### src/rtl/pipe_stage_chain.sv
// pipe_stage_chain
//   Parametrised chain of elastic register stages that carries a packed
//   control+data bundle between datapath stages. Each stage has a main register
//   and, when SKID=1, a skid register. With SKID=1 the ready signals are
//   registered. With SKID=0 there is no skid register and ready ripples
//   combinationally from the output end of the chain.
//
// Ports
//   Clk        in   1        clock, rising edge
//   Rst        in   1        asynchronous active-low reset
//   InValid    in   1        upstream word valid
//   InReady    out  1        chain accepts a word this cycle
//   InData     in   WIDTH    upstream payload
//   OutValid   out  1        last-stage word valid
//   OutReady   in   1        downstream accepts (0 = stall)
//   OutData    out  WIDTH    last-stage main register
//   Flush      in   STAGES   bit k kills all content of stage k (bit 0 = input side)
//   StageValid out  STAGES   bit k = main valid of stage k
//   Count      out  CW       total valid entries (main + skid) over all stages

module pipe_stage_chain #(
    parameter int              WIDTH      = 32,
    parameter int              STAGES     = 4,
    parameter int              SKID       = 1,
    parameter logic [WIDTH-1:0] RESET_DATA = '0
) (
    input  logic                              Clk,
    input  logic                              Rst,
    input  logic                              InValid,
    output logic                              InReady,
    input  logic [WIDTH-1:0]                  InData,
    output logic                              OutValid,
    input  logic                              OutReady,
    output logic [WIDTH-1:0]                  OutData,
    input  logic [STAGES-1:0]                 Flush,
    output logic [STAGES-1:0]                 StageValid,
    output logic [$clog2(2*STAGES+1)-1:0]     Count
);

    localparam int CW = $clog2(2*STAGES+1);

    logic [STAGES-1:0] mainValid, skidValid;
    logic [STAGES-1:0] mainValidNxt, skidValidNxt;
    logic [STAGES-1:0] loadMainIn, loadMainSkid, loadSkid;
    logic [STAGES-1:0] take, leave;
    logic [WIDTH-1:0]  mainData [STAGES];
    logic [WIDTH-1:0]  skidData [STAGES];
    logic [CW-1:0]     countNxt;

    // Index k of these chains is the input side of stage k; index STAGES is
    // the chain output, so stage k's downstream ready is readyChain[k+1].
    logic [STAGES:0]   readyChain;
    logic [STAGES:0]   validChain;
    logic [WIDTH-1:0]  dataChain [STAGES+1];

    always_comb begin : readyPath
        readyChain[STAGES] = OutReady;
        for (int k = STAGES - 1; k >= 0; k--) begin
            if (SKID != 0)
                readyChain[k] = ~skidValid[k];
            else
                readyChain[k] = ~mainValid[k] | readyChain[k+1];
        end
    end

    assign validChain = {mainValid, InValid};

    always_comb begin : dataPath
        dataChain[0] = InData;
        for (int k = 0; k < STAGES; k++)
            dataChain[k+1] = mainData[k];
    end

    assign take  = validChain[STAGES-1:0] & readyChain[STAGES-1:0];
    assign leave = mainValid & readyChain[STAGES:1];

    always_comb begin : nextState
        mainValidNxt = mainValid;
        skidValidNxt = skidValid;
        loadMainIn   = '0;
        loadMainSkid = '0;
        loadSkid     = '0;
        countNxt     = '0;
        for (int k = 0; k < STAGES; k++) begin
            if (!mainValid[k] || leave[k]) begin
                // A parked skid word is older than anything arriving, so it
                // takes the main slot first and the arrival refills the skid.
                if (SKID != 0 && skidValid[k]) begin
                    mainValidNxt[k] = 1'b1;
                    loadMainSkid[k] = 1'b1;
                    skidValidNxt[k] = take[k];
                    loadSkid[k]     = take[k];
                end else begin
                    mainValidNxt[k] = take[k];
                    loadMainIn[k]   = take[k];
                end
            end else if (SKID != 0 && take[k]) begin
                skidValidNxt[k] = 1'b1;
                loadSkid[k]     = 1'b1;
            end
            // Flush only kills valids: the upstream handshake still completes
            // and a word leaving this stage on the same edge is still delivered.
            if (Flush[k]) begin
                mainValidNxt[k] = 1'b0;
                skidValidNxt[k] = 1'b0;
            end
            countNxt = countNxt + CW'(mainValidNxt[k]) + CW'(skidValidNxt[k]);
        end
    end

    always_ff @(posedge Clk or negedge Rst) begin
        if (!Rst) begin
            mainValid <= '0;
            skidValid <= '0;
            Count     <= '0;
            for (int k = 0; k < STAGES; k++) begin
                mainData[k] <= RESET_DATA;
                skidData[k] <= RESET_DATA;
            end
        end else begin
            mainValid <= mainValidNxt;
            skidValid <= skidValidNxt;
            Count     <= countNxt;
            for (int k = 0; k < STAGES; k++) begin
                if (loadMainSkid[k])
                    mainData[k] <= skidData[k];
                else if (loadMainIn[k])
                    mainData[k] <= dataChain[k];
                if (loadSkid[k])
                    skidData[k] <= dataChain[k];
            end
        end
    end

    assign InReady    = readyChain[0];
    assign OutValid   = validChain[STAGES];
    assign OutData    = dataChain[STAGES];
    assign StageValid = mainValid;

endmodule

### config.mk
export PLATFORM = asap7
export DESIGN_NAME = pipe_stage_chain
export DESIGN_NICKNAME = d
export VERILOG_FILES = /design/src/rtl/pipe_stage_chain.sv
export SDC_FILE = /design/constraint.sdc
export NUM_CORES = 1
export LEC_CHECK = 0
export ABC_AREA = 1
export BUFFER_PORTS_ARGS = -buffer_cell BUFx2_ASAP7_75t_R
export CORE_MARGIN = 0.75
export CORE_UTILIZATION = 43
export CORNER = BC
export DETAILED_ROUTE_END_ITERATION = 12
export PLACE_DENSITY = 0.64
export REMOVE_ABC_BUFFERS = 1
export SYNTH_ARGS = -nofsm -noshare
export SYNTH_HDL_FRONTEND = slang
export SYNTH_SLANG_ARGS = --single-unit
export TNS_END_PERCENT = 30
### constraint.sdc
# times in ps, capacitances in fF
create_clock -name Clk -period 470 [get_ports Clk]
set_clock_uncertainty 5 [all_clocks]
set_input_delay 70.5 -clock Clk [delete_from_list [all_inputs] [get_ports Clk]]
set_output_delay 70.5 -clock Clk [all_outputs]
set_load 1 [all_outputs]
* Yosys cells after proc, flatten, opt, wreduce, memory -nomap -nowiden
Index checks and enable logic that the tools add are counted.
** Word-level totals
- Register bits after elaboration :: 268
- Input port bits :: 40
- Output and inout bits :: 42
- Word-level logic and storage cells :: 96
** Operators by class
- Add/sub/neg operators :: 7
- Muxes and demuxes :: 60
- Bitwise logic cells :: 6
- Reduce and logical (&&, ||, !) cells :: 12
** Operators by type and width (count)
- $mux 32 :: 8
- $mux 1 :: 52
- $add 4x1->4 :: 4
- $and 4x4->4 :: 2
- $reduce_bool 2->1 :: 4
- $add 3x1->4 :: 1
- $logic_not 1->1 :: 4
- $logic_or 1x1->1 :: 4
- $not 1->1 :: 4
- $add 2x1->3 :: 1
- $add 1x1->2 :: 1

* Logic depth before layout (Yosys ltp)
Gate-level depths: netlist of the first run.
- Depth in word-level cells :: 12
- Mapped depth :: 14
- Mapped depth without buffers :: 14

* Least setup slack after synthesis of the first run
Ideal clock, no wire load.
- Kind :: input-to-reg
- Start :: input InValid
- End :: register Count[2]
- Setup time :: 15.1 ps
- Data arrival time :: 328.2 ps
- Data required time :: 449.9 ps
- Slack :: 121.7 ps
- Cell stages on the path :: 13
- Path through :: NOR2x1 > INVx1 > OA21x2 > FAx1 > INVx1 > FAx1 > INVx1 > FAx1 > INVx1 > FAx1 > INVx1 > NAND3x1 > NAND2x1
** On the way
- Longest elaborated chain between the ends :: 11
- Elaborated cells between the ends (all ways) :: 15
- Those cells by class :: add/sub (7); mux (7); bitwise (1)
** RTL lines
- from (decl) :: line 29 : input logic InValid,
- $and 4x4->4 :: line 74 : assign take = validChain[STAGES-1:0] & readyChain[STAGES-1:0];
- $mux 1 :: line 88 : if (SKID != 0 && skidValid[k]) begin
- $mux 1 :: line 85 : if (!mainValid[k] || leave[k]) begin
- $mux 1 :: line 103 : if (Flush[k]) begin
- net mainValidNxt[0] :: line 43 : logic [STAGES-1:0] mainValidNxt, skidValidNxt;
- $add 1x1->2 :: line 107 : countNxt = countNxt + CW'(mainValidNxt[k]) + CW'(skidValidNxt[k]);
- $add 2x1->3 :: line 107
- $add 3x1->4 :: line 107
- $add 4x1->4 (4 in a row) :: line 107
- net countNxt[2] :: line 48 : logic [CW-1:0] countNxt;
- to (signal assigned) :: line 123 : Count <= countNxt;
- to (decl) :: line 37 : output logic [$clog2(2*STAGES+1)-1:0] Count
The timed path passes the listed nets, and every way through them passes these cells.
A chain may end at the register's enable or synchronous reset.

* Final worst setup path of the first run
- Start :: register skidValid[1]
- End :: register Count[1]
** On the way
- Elaborated cells between the ends (all ways) :: 22
- Those cells by class :: add/sub (7); mux (11); bitwise (3); reduce/logical (1)
** RTL lines
- from (decl) :: line 42 : logic [STAGES-1:0] mainValid, skidValid;
- from (signal assigned) :: line 122 : skidValid <= skidValidNxt;
- $not 1->1 :: line 60 : readyChain[k] = ~skidValid[k];
- $and 4x4->4 :: line 74
- $mux 1 (*) :: line 88
- $mux 1 (*) :: line 85
- $mux 1 (*) :: line 103
- net mainValidNxt[1] :: line 43
- $add 2x1->3 (*) :: line 107
- $add 3x1->4 (*) :: line 107
- $add 4x1->4 (*) (4 in a row) :: line 107
- net countNxt[1] :: line 48
Mark *: on every way through the listed nets, which the timed path passes. The rest lies on a longest branch.

==> run_results.csv, run 1 <==
group,metric,value,unit
sta,setup_tns,0,ps
cts,cts_hold_buf,0,
placement,place_area,210,µm²
setup_path,crit_path_max_fanout,16,
cts,htreeDepth,1,
placement,io_buffers,81,
setup_path,rrSetupSlack,88,ps
cts,clk_pin_slew_worst_paths,16,ps
synthesis,yosys.area.top_type,"DFFASRHQNx1",
run,maxCapViolations,0,
synthesis,avgSynthCellArea,0.158,µm²
floorplanning,io_pins,82,
setup_path,path_cells,"AND2x2 -> INVx1 -> OA21x2 -> FAx1 -> INVx1 -> FAx1 -> INVx1 -> FAx1 -> INVx1 -> OAI21x1 -> XOR2x2",
synthesis,synthTopCellsByArea,"DFFASRHQNx1, OAI21x1, OAI22x1, NAND2x1, AND2x2",
floorplanning,core_area,448,µm²
synthesis,synth_flop_cell,"DFFASRHQNx1",
routing,viasPerCell,7.00,
layout,nNetsFinal,1553,
power,power_density,8060,nW/µm²
routing,routed_wirelength,3410,µm
cts,cts.path.max_buffers,3,
setup_path,worstRegToRegCells,11,
setup_path,critPathBufInv,4,
sta,max_slew_margin,26.7,%
setup_path,start_kind,"flip-flop",
setup_path,cpMaxStageDelayCell,"DFFASRHQNx1",
synthesis,synth.top_cells.by_count,"DFFASRHQNx1, OAI21x1, INVx1",
floorplanning,die_x,22.8,µm
synthesis,ys_ff_latch,268,
cts,clkLatencyLatePin,65,ps
synthesis,seq_area_frac_synth,52.0,%
power,ir_drop,3.47,mV
sta,rsz0062_at_grt,"no",
placement,gp_congestion,0.531,
sta,finalMaxSlewViolations,0,
cts,cts_resized,0,
power,power_switching,543,µW
sta,max_freq,2620,MHz
routing,post_drt_wl_per_cell,2.04,µm
sta,setup_ws,88.0,ps
setup_path,worstPathArrival,426,ps
setup_path,slowest_delay,83,ps
global_route,grt_first_pass_wirelength,5550,µm
placement,hpwl,2110,µm
global_route,grt_overflow_total,0,
power,p_leak,0.0977,µW
synthesis,async_flop_share,100,%
cts,clkSinkCount,268,
synthesis,ys_types,26,
layout,instances_no_fill,1672,
global_route,track_usage,7.92,%
setup_path,crit_top_cell,"INVx1",
routing,drc,0,
power,power_frac_comb,17.1,%
min_path,holdCritPathClass,"in -> async",
global_route,grt_pass1_vias,10900,
layout,diodes,0,
status,status,"finished clean",
global_route,grt_start_max_net_pins,91,
floorplanning,die_h,22.8,µm
layout,postLayoutCellArea,216,µm²
synthesis,synth_area,195,µm²
cts,cts_tree,"built",
power,p_sw_share,31.2,%
routing,drt_first_pass_iters,4,
layout,drive_gt1_share,20.6,%
routing,vias,11700,
sta,final.min_clock_period,382,ps
setup_path,r2r_end,"Count[1]",
routing,drt.antenna.violating_nets,0,
layout,utilization,48.2,%
floorplanning,dieArea,521,µm²
sta,worstMarginPinSlew,235,ps
power,internal_power,1200,µW
sta,period_share,81.3,%
setup_path,critical_path_class,"reg -> reg",
synthesis,synthCells,1241,
power,seq_power_share,46.3,%
layout,syn_to_final_growth,10.5,%
cts,cts_setup_buffers,0,
setup_path,end_kind,"flip-flop",
floorplanning,rows,78,
layout,nFillCells,2292,
sta,finalSetupViolations,0,
synthesis,synth_warnings,1,
synthesis,synth_top_cell_area_share,52.0,%
placement,post-place-ws,92.1,ps
floorplanning,start_util,43.6,%
sta,hold_violations,0,
placement,dp.cells,1647,
cts,cts_buffers,16,
setup_path,r2r-start,"skidValid[1]",
cts,root_buffer,"BUFx8",
power,power_frac_clock,36.6,%
setup_path,cp_top_family,"adder cells",
synthesis,synth.most_common_cell,"DFFASRHQNx1",
setup_path,cp.required,514,ps
routing,dr.first_iter.drc_count,250,
-- worst max path at each step --
stage | start | endpoint | slack, ps | cells past startpoint
2_1_floorplan | skidValid[0] | dataChain[100] | -65 | 5
3_3_place_gp | skidValid[1] | Count[1] | 93 | 11
3_5_place_dp | skidValid[1] | Count[1] | 92 | 11
4_1_cts | skidValid[1] | Count[1] | 88 | 11
5_1_grt | skidValid[1] | Count[1] | 75 | 11
6_report | skidValid[1] | Count[1] | 88 | 11
-- cells by family (layout without fill, tap and decap cells) --
logic type | after synthesis | count (layout) | share of synthesized area, %
flops | 268 | 268 | 52.0
fa+ha+maj | 4 | 4 | 0.418
xor+xnor | 2 | 2 | 0.164
compound gates | 427 | 427 | 26.5
simple gates | 255 | 255 | 11.8
buf+inv | 284 | 292 | 9.06
other cells | 1 | 268 | 0.0224
-- sequential cells by signal, summed over array words and instances, names as in the netlist --
name        cells
Count           4
OutData        32
StageValid      4
dataChain      96
skidData      128
skidValid       4
-- power by group through the flow --
| stage | clock [µW] | sequential, µW | combinational (µW) |
|---|---|---|---|
| final | 638 | 807 | 297 |
| after floorplan | 0 | 810 | 243 |
| after detailed placement | 0 | 823 | 297 |
| after CTS | 648 | 809 | 298 |
| after global placement | 0 | 823 | 295 |
| after global routing | 670 | 813 | 315 |
-- cells in the final DEF, fill, tap and decap left out, types with 10 or more instances in the layout --
master,instances
BUFx6f,10
OA21x2,47
OAI21x1,189
AO21x1,26
BUFx16f,14
OA211x2,32
TIEHIx1,268
DFFASRHQNx1,268
OAI22x1,122
BUFx3,13
INVx1,158
AND2x2,86
BUFx2,83
NOR2x1,42
NAND2x1,112
-- worst register-to-register path, stage delays in order (launching register included) --
cell and delay [ps]:
DFFASRHQNx1 83, AND2x2 36, INVx1 10, OA21x2 21, FAx1 29, INVx1 12, FAx1 30, INVx1 13
FAx1 63, INVx1 20, OAI21x1 18, XOR2x2 27
-- through the flow --
step | hold WS [ps] | power, µW
6_report | 3.98 | 1740
5_1_grt | 3.15 | 1800
4_1_cts | 5.38 | 1750
3_5_place_dp | 32.8 | 1120
3_3_place_gp | 32.4 | 1120
2_1_floorplan | 32.0 | 1050
-- layer usage --
| layer | GRT usage, % | routed length [µm] | vias to the layer above |
|---|---|---|---|
| M1 | - | - | 4294 |
| M3 | 16.7 | 1760 | 455 |
| M5 | 1.55 | 74 | 0 |
| M7 | 0 | 0 | - |
| M6 | 0 | 0 | 0 |
| M2 | 19.1 | 1360 | 6874 |
| M4 | 1.29 | 217 | 74 |
-- final cells by class --
class | count | area, µm² | area share, %
timing repair buffer | 104 | 8.54 | 3.96
sequential | 268 | 102 | 47.0
clock inverter | 3 | 0.496 | 0.229
multi-input combinational | 688 | 76.3 | 35.3
tie | 268 | 11.7 | 5.43
clock buffer | 22 | 5.58 | 2.59
tap | 156 | 4.55 | 2.11
inverter | 163 | 7.22 | 3.34
Note: power is estimated with default switching activity, not from simulation.
==> run 2, diff against run 1 <==
==> constraint.sdc (replaced) <==
# times in ps, capacitances in fF
create_clock -name Clk -period 390 [get_ports Clk]
set_clock_uncertainty 5 [all_clocks]
set_input_delay 58.5 -clock Clk [delete_from_list [all_inputs] [get_ports Clk]]
set_output_delay 58.5 -clock Clk [all_outputs]
set_load 1 [all_outputs]
==> run_results.csv, run 2 (same netlist as run 1, synthesis figures left out) <==
group,metric,value,unit
floorplanning,core_area,448,µm²
global_route,grt_pass1_vias,10900,
routing,wl_m4,190,µm
power,power_switching,652,µW
setup_path,crit_path_max_fanout,6,
run,maxCapViolations,0,
sta,finalSetupViolations,0,
global_route,track_usage,7.84,%
sta,max_slew_margin,11.5,%
power,power_frac_clock,37.4,%
floorplanning,die_h,22.8,µm
setup_path,cp.required,437,ps
routing,drc,0,
setup_path,cpMaxStageDelayCell,"DFFASRHQNx1",
layout,drive_gt1_share,21.2,%
setup_path,path_cells,"AND2x2 -> INVx1 -> OA21x2 -> FAx1 -> INVx1 -> FAx1 -> INVx1 -> FAx1 -> INVx1 -> FAx1 -> BUFx3 -> INVx1 -> NAND3x1 -> NAND2x1",
routing,viasPerCell,6.93,
sta,worstMarginPinSlew,283,ps
routing,wirelength_m2,1390,µm
setup_path,critPathBufInv,6,
routing,drt_first_pass_iters,4,
global_route,grt_start_max_net_pins,102,
layout,seq_area,102,µm²
sta,finalMaxSlewViolations,0,
setup_path,crit_top_cell,"INVx1",
setup_path,start_kind,"flip-flop",
layout,regMostFlops,"skidData",
setup_path,rrSetupSlack,64,ps
power,p_sw_share,30.6,%
floorplanning,rows,78,
power,seq_power_share,45.7,%
setup_path,end_kind,"flip-flop",
power,power_frac_comb,16.8,%
layout,syn_to_final_growth,11.3,%
setup_path,critical_path_class,"reg -> reg",
layout,nNetsFinal,1564,
sta,setup_ws,64.4,ps
cts,cts.path.max_buffers,3,
sta,period_share,83.5,%
global_route,grt_overflow_total,0,
routing,dr.first_iter.drc_count,282,
sta,final.min_clock_period,326,ps
cts,clkLatencyLatePin,66,ps
power,ir_drop,3.70,mV
power,p_leak,0.0997,µW
setup_path,crit_cells,14,
global_route,grt_first_pass_wirelength,5570,µm
floorplanning,io_pins,82,
power,power,2130,µW
layout,final_cell_mix,"DFFASRHQNx1, TIEHIx1, OAI21x1, INVx1, OAI22x1",
layout,diodes,0,
placement,io_buffers,81,
placement,gp_congestion,0.537,
setup_path,cp_top_family,"adder cells",
layout,multiInputGateArea,76.3,µm²
power,internal_power,1480,µW
status,status,"finished clean",
placement,post-place-ws,54.9,ps
setup_path,r2r-start,"StageValid[2]",
cts,cts_tree,"built",
floorplanning,die_x,22.8,µm
setup_path,worstRegToRegCells,14,
placement,hpwl,2220,µm
routing,post_drt_wl_per_cell,1.99,µm
layout,largest_reg_flops,128,
sta,hold_violations,0,
setup_path,worstPathArrival,373,ps
cts,clk_pin_slew_worst_paths,14,ps
setup_path,slowest_delay,60,ps
cts,clkSinkCount,268,
floorplanning,start_util,43.6,%
layout,nFillCells,2294,
sta,rsz0062_at_grt,"no",
sta,max_freq,3070,MHz
min_path,holdCritPathClass,"in -> async",
routing,wl_m3,1720,µm
floorplanning,dieArea,521,µm²
routing,drt.antenna.violating_nets,0,
cts,root_buffer,"BUFx8",
power,power_density,9780,nW/µm²
setup_path,r2r_end,"Count[2]",
cts,htreeDepth,1,
routing,routed_wirelength,3360,µm
cts,cts_buffers,16,
routing,vias,11700,
## run 2: cell count changes in the layout (fill, tap and decap cells not counted)
cell / delta
BUFx3: +6
INVx5: -1
BUFx2: +1
BUFx6f: +4
INVx3: -1
BUFx12: +2
## run 2: through the flow
stage	setup TNS, ps	hold slack, ps	instance area [µm²]	instances	utilization [%]
finish	0	1.29	217	1683	48.5
global route	0	0.148	217	1683	48.5
CTS	0	0.969	217	1682	48.5
detailed placement	0	32.5	211	1657	47.1
global placement	0	32.4	211	1657	47.1
floorplan	-5012	32.0	197	1387	-
## run 2: routing by layer
layer	vias to the layer above	global-route usage, %	part of all wire [%]
M5	0	1.29	1.9
M3	415	16.6	51
M6	0	0	0
M1	4316	-	-
M4	72	1.11	5.7
M7	-	0	0
M2	6859	19.2	41
## run 2: worst max path at each step
stage / slack, ps / to / startpoint
floorplan: -145 / dataChain[100] / skidValid[0]
global placement: 59 / Count[2] / InValid
detailed placement: 55 / Count[2] / InValid
CTS: 63 / Count[2] / StageValid[2]
global route: 44 / Count[2] / StageValid[2]
finish: 64 / Count[2] / StageValid[2]
## run 2: area by class of cell
class,count,area share [%]
sequential,268,46.7
multi-input combinational,688,35.1
tie,268,5.39
timing repair buffer,115,4.47
inverter,163,3.32
clock buffer,24,2.78
tap,156,2.09
clock inverter,1,0.147
## run 2: power by group through the flow
stage	logic, µW	registers, µW	clock network, µW
3_3_place_gp	356	992	0
2_1_floorplan	292	976	0
6_report	358	973	797
5_1_grt	380	980	835
3_5_place_dp	359	991	0
4_1_cts	360	975	809
## run 2: what timing repair did
| action | 4_1_cts | 5_1_grt |
|---|---|---|
| setup buffers | 0 | 0 |
| hold buffers | 0 | 1 |
| hold endpoints to repair | 0 | 7 |
| setup endpoints to repair | 0 | 0 |
| gates resized for setup | 0 | 0 |
==> run 3, diff against run 2 <==
--- a/config.mk
+++ b/config.mk
@@ -5,13 +5,13 @@
 export SDC_FILE = /design/constraint.sdc
 export NUM_CORES = 1
 export LEC_CHECK = 0
-export ABC_AREA = 1
+export ABC_AREA = 0
 export BUFFER_PORTS_ARGS = -buffer_cell BUFx2_ASAP7_75t_R
 export CORE_MARGIN = 0.75
 export CORE_UTILIZATION = 43
 export CORNER = BC
 export DETAILED_ROUTE_END_ITERATION = 12
-export PLACE_DENSITY = 0.64
+export PLACE_DENSITY = 0.66
 export REMOVE_ABC_BUFFERS = 1
 export SYNTH_ARGS = -nofsm -noshare
 export SYNTH_HDL_FRONTEND = slang
==> constraint.sdc (replaced) <==
# times in ps, capacitances in fF
create_clock -name Clk -period 280 [get_ports Clk]
set_clock_uncertainty 5 [all_clocks]
set_input_delay 42 -clock Clk [delete_from_list [all_inputs] [get_ports Clk]]
set_output_delay 42 -clock Clk [all_outputs]
set_load 1 [all_outputs]
==> run_results.csv, run 3 <==
group,metric,value,unit
synthesis,synth_warnings,1,
routing,viasPerCell,6.85,
cts,root_buffer,"BUFx4",
layout,diodes,0,
floorplanning,die_h,21.9,µm
placement,gp_congestion,0.541,
floorplanning,core_area,412,µm²
global_route,grt_start_max_net_pins,44,
setup_path,cp.required,334,ps
floorplanning,dieArea,479,µm²
setup_path,crit_path_max_fanout,4,
floorplanning,rows,75,
setup_path,path_cells,"NAND2x1 -> OA21x2 -> FAx1 -> INVx1 -> FAx1 -> INVx1 -> FAx1 -> INVx1 -> FAx1 -> BUFx3 -> BUFx3 -> OAI21x1 -> AND2x4",
synthesis,synthTopCellsByArea,"DFFASRHQNx1, AO221x1, OAI21x1, AOI21x1, AND2x2",
setup_path,worstPathArrival,378,ps
placement,hpwl,2090,µm
setup_path,cpMaxStageDelayCell,"DFFASRHQNx1",
power,power_density,14100,nW/µm²
status,violations,"setup timing",
placement,place_area,197,µm²
setup_path,slowest_delay,55,ps
placement,post-place-ws,-53.7,ps
global_route,track_usage,7.87,%
power,ir_drop,5.54,mV
routing,wl_m4,185,µm
synthesis,async_flop_share,100,%
layout,syn_to_final_growth,19.5,%
synthesis,synth.top_cells.by_count,"DFFASRHQNx1, OAI21x1, AO221x1",
cts,htreeDepth,1,
layout,regMostFlops,"skidData",
sta,max_slew_margin,53.0,%
setup_path,end_kind,"flip-flop",
global_route,grt_pass1_vias,10400,
synthesis,synth_area,179,µm²
min_path,holdCritPathClass,"in -> reg",
sta,hold_violations,0,
layout,utilization,51.9,%
cts,cts_buffers,30,
synthesis,synthCells,1036,
routing,wl_m3,1500,µm
sta,period_share,116,%
routing,drt_first_pass_iters,4,
sta,worstMarginPinSlew,150,ps
synthesis,synth_flop_cell,"DFFASRHQNx1",
global_route,grt_overflow_total,0,
sta,setup_ws,-43.6,ps
setup_path,critical_path_class,"reg -> reg",
layout,postLayoutCellArea,214,µm²
layout,largest_reg_flops,128,
floorplanning,die_x,21.9,µm
sta,max_freq,3090,MHz
cts,cts_tree,"built",
setup_path,rrSetupSlack,-44,ps
routing,routed_wirelength,3070,µm
routing,vias,11200,
sta,finalMaxSlewViolations,0,
run,maxCapViolations,0,
sta,final.min_clock_period,324,ps
power,p_leak,0.0959,µW
sta,rsz0062_at_grt,"yes",
synthesis,seq_area_frac_synth,56.8,%
routing,drt.antenna.violating_nets,0,
cts,clkLatencyLatePin,75,ps
cts,cts_resized,0,
layout,seq_area,102,µm²
synthesis,yosys.area.top_type,"DFFASRHQNx1",
cts,cts.path.max_buffers,3,
cts,clkSinkCount,268,
setup_path,crit_top_cell,"FAx1",
floorplanning,io_pins,82,
synthesis,ys_ff_latch,268,
status,status,"complete, but fails checks",
routing,dr.first_iter.drc_count,314,
floorplanning,start_util,43.4,%
routing,drc,0,
layout,multiInputGateArea,64.2,µm²
global_route,grt_first_pass_wirelength,5210,µm
synthesis,ys_types,26,
setup_path,cp_top_family,"adder cells",
layout,drive_gt1_share,28.0,%
placement,io_buffers,81,
setup_path,critPathBufInv,5,
synthesis,synth_top_cell_area_share,56.8,%
setup_path,start_kind,"flip-flop",
layout,nFillCells,2064,
sta,finalSetupViolations,4,
synthesis,synth.most_common_cell,"DFFASRHQNx1",
routing,wirelength_m2,1310,µm
routing,post_drt_wl_per_cell,1.88,µm
layout,final_cell_mix,"DFFASRHQNx1, TIEHIx1, BUFx2, OAI21x1, AO221x1",
cts,clk_pin_slew_worst_paths,13,ps
synthesis,avgSynthCellArea,0.173,µm²
layout,nNetsFinal,1510,
run 3: power breakdown:
part | leakage [µW] | internal [µW] | total, µW | switching [µW]
clock | 0.00743 | 784 | 1280 | 495
combinational | 0.0582 | 168 | 357 | 189
sequential | 0.0303 | 1250 | 1380 | 130
total | 0.0959 | 2200 | 3010 | 815
run 3: path summary, 6_finish.rpt:
check,startpoint,endpoint,cells past startpoint
min reg2reg,OutData[19],OutData[19],1
max,skidValid[1],Count[2],13
max in group asynchronous,Rst,skidData[57],4
min in group asynchronous,Rst,skidData[80],4
max reg2reg,skidValid[1],Count[2],13
min,InData[5],dataChain[101],5
run 3: cell families after synthesis:
kind of cell | after synthesis | share of synthesized area, %
DFF | 268 | 56.8
adders and majority gates | 4 | 0.457
xor gates and xnor gates | 2 | 0.179
AOI/OAI and AO/OA | 398 | 27.3
and+or+nand+nor | 160 | 7.92
other | 1 | 0.0245
buffers and inverters | 203 | 7.29
run 3: cell type report:
| class | instances | area share (%) |
|---|---|---|
| Timing Repair Buffer | 248 | 9.12 |
| Sequential cell | 268 | 47.5 |
| Tie cell | 268 | 5.48 |
| Inverter | 86 | 1.76 |
| Multi-Input combinational cell | 564 | 30.0 |
| Tap cell | 150 | 2.05 |
| Clock buffer | 54 | 4.04 |
run 3: per-stage QoR:
step                hold slack [ps]  setup TNS [ps]  total power, µW  cells
CTS                          0.0495            -150             3040   1636
global placement               33.4            -128             1730   1470
floorplan                      20.1           -2232             1600   1186
detailed placement             33.3            -162             1740   1470
finish                         3.28            -136             3010   1638
global route                  0.204            -194             3110   1638
run 3: what timing repair did:
| item | in CTS | in global routing |
|---|---|---|
| pin swaps | 5 | 3 |
| endpoints found under the setup margin | 4 | 4 |
| hold buffers | 111 | 2 |
| setup buffers | 1 | 0 |
| endpoints found under the hold margin | 116 | 2 |
| gates cloned | 0 | 0 |
run 3: layer usage:
metal  vias to the layer above  global-route usage (%)  share of wire [%]
M7                           -                       0                  0
M6                           0                       0                  0
M5                           0                    1.53                2.5
M4                          83                    1.30                6.0
M3                         454                    15.2                 49
M2                        6516                    20.8                 43
M1                        4175                       -                  -
run 3: worst min-delay path, cell delays in order:
cell and delay (ps):
BUFx2 10, BUFx2 13, INVx1 5, AO221x1 20, OAI21x1 5
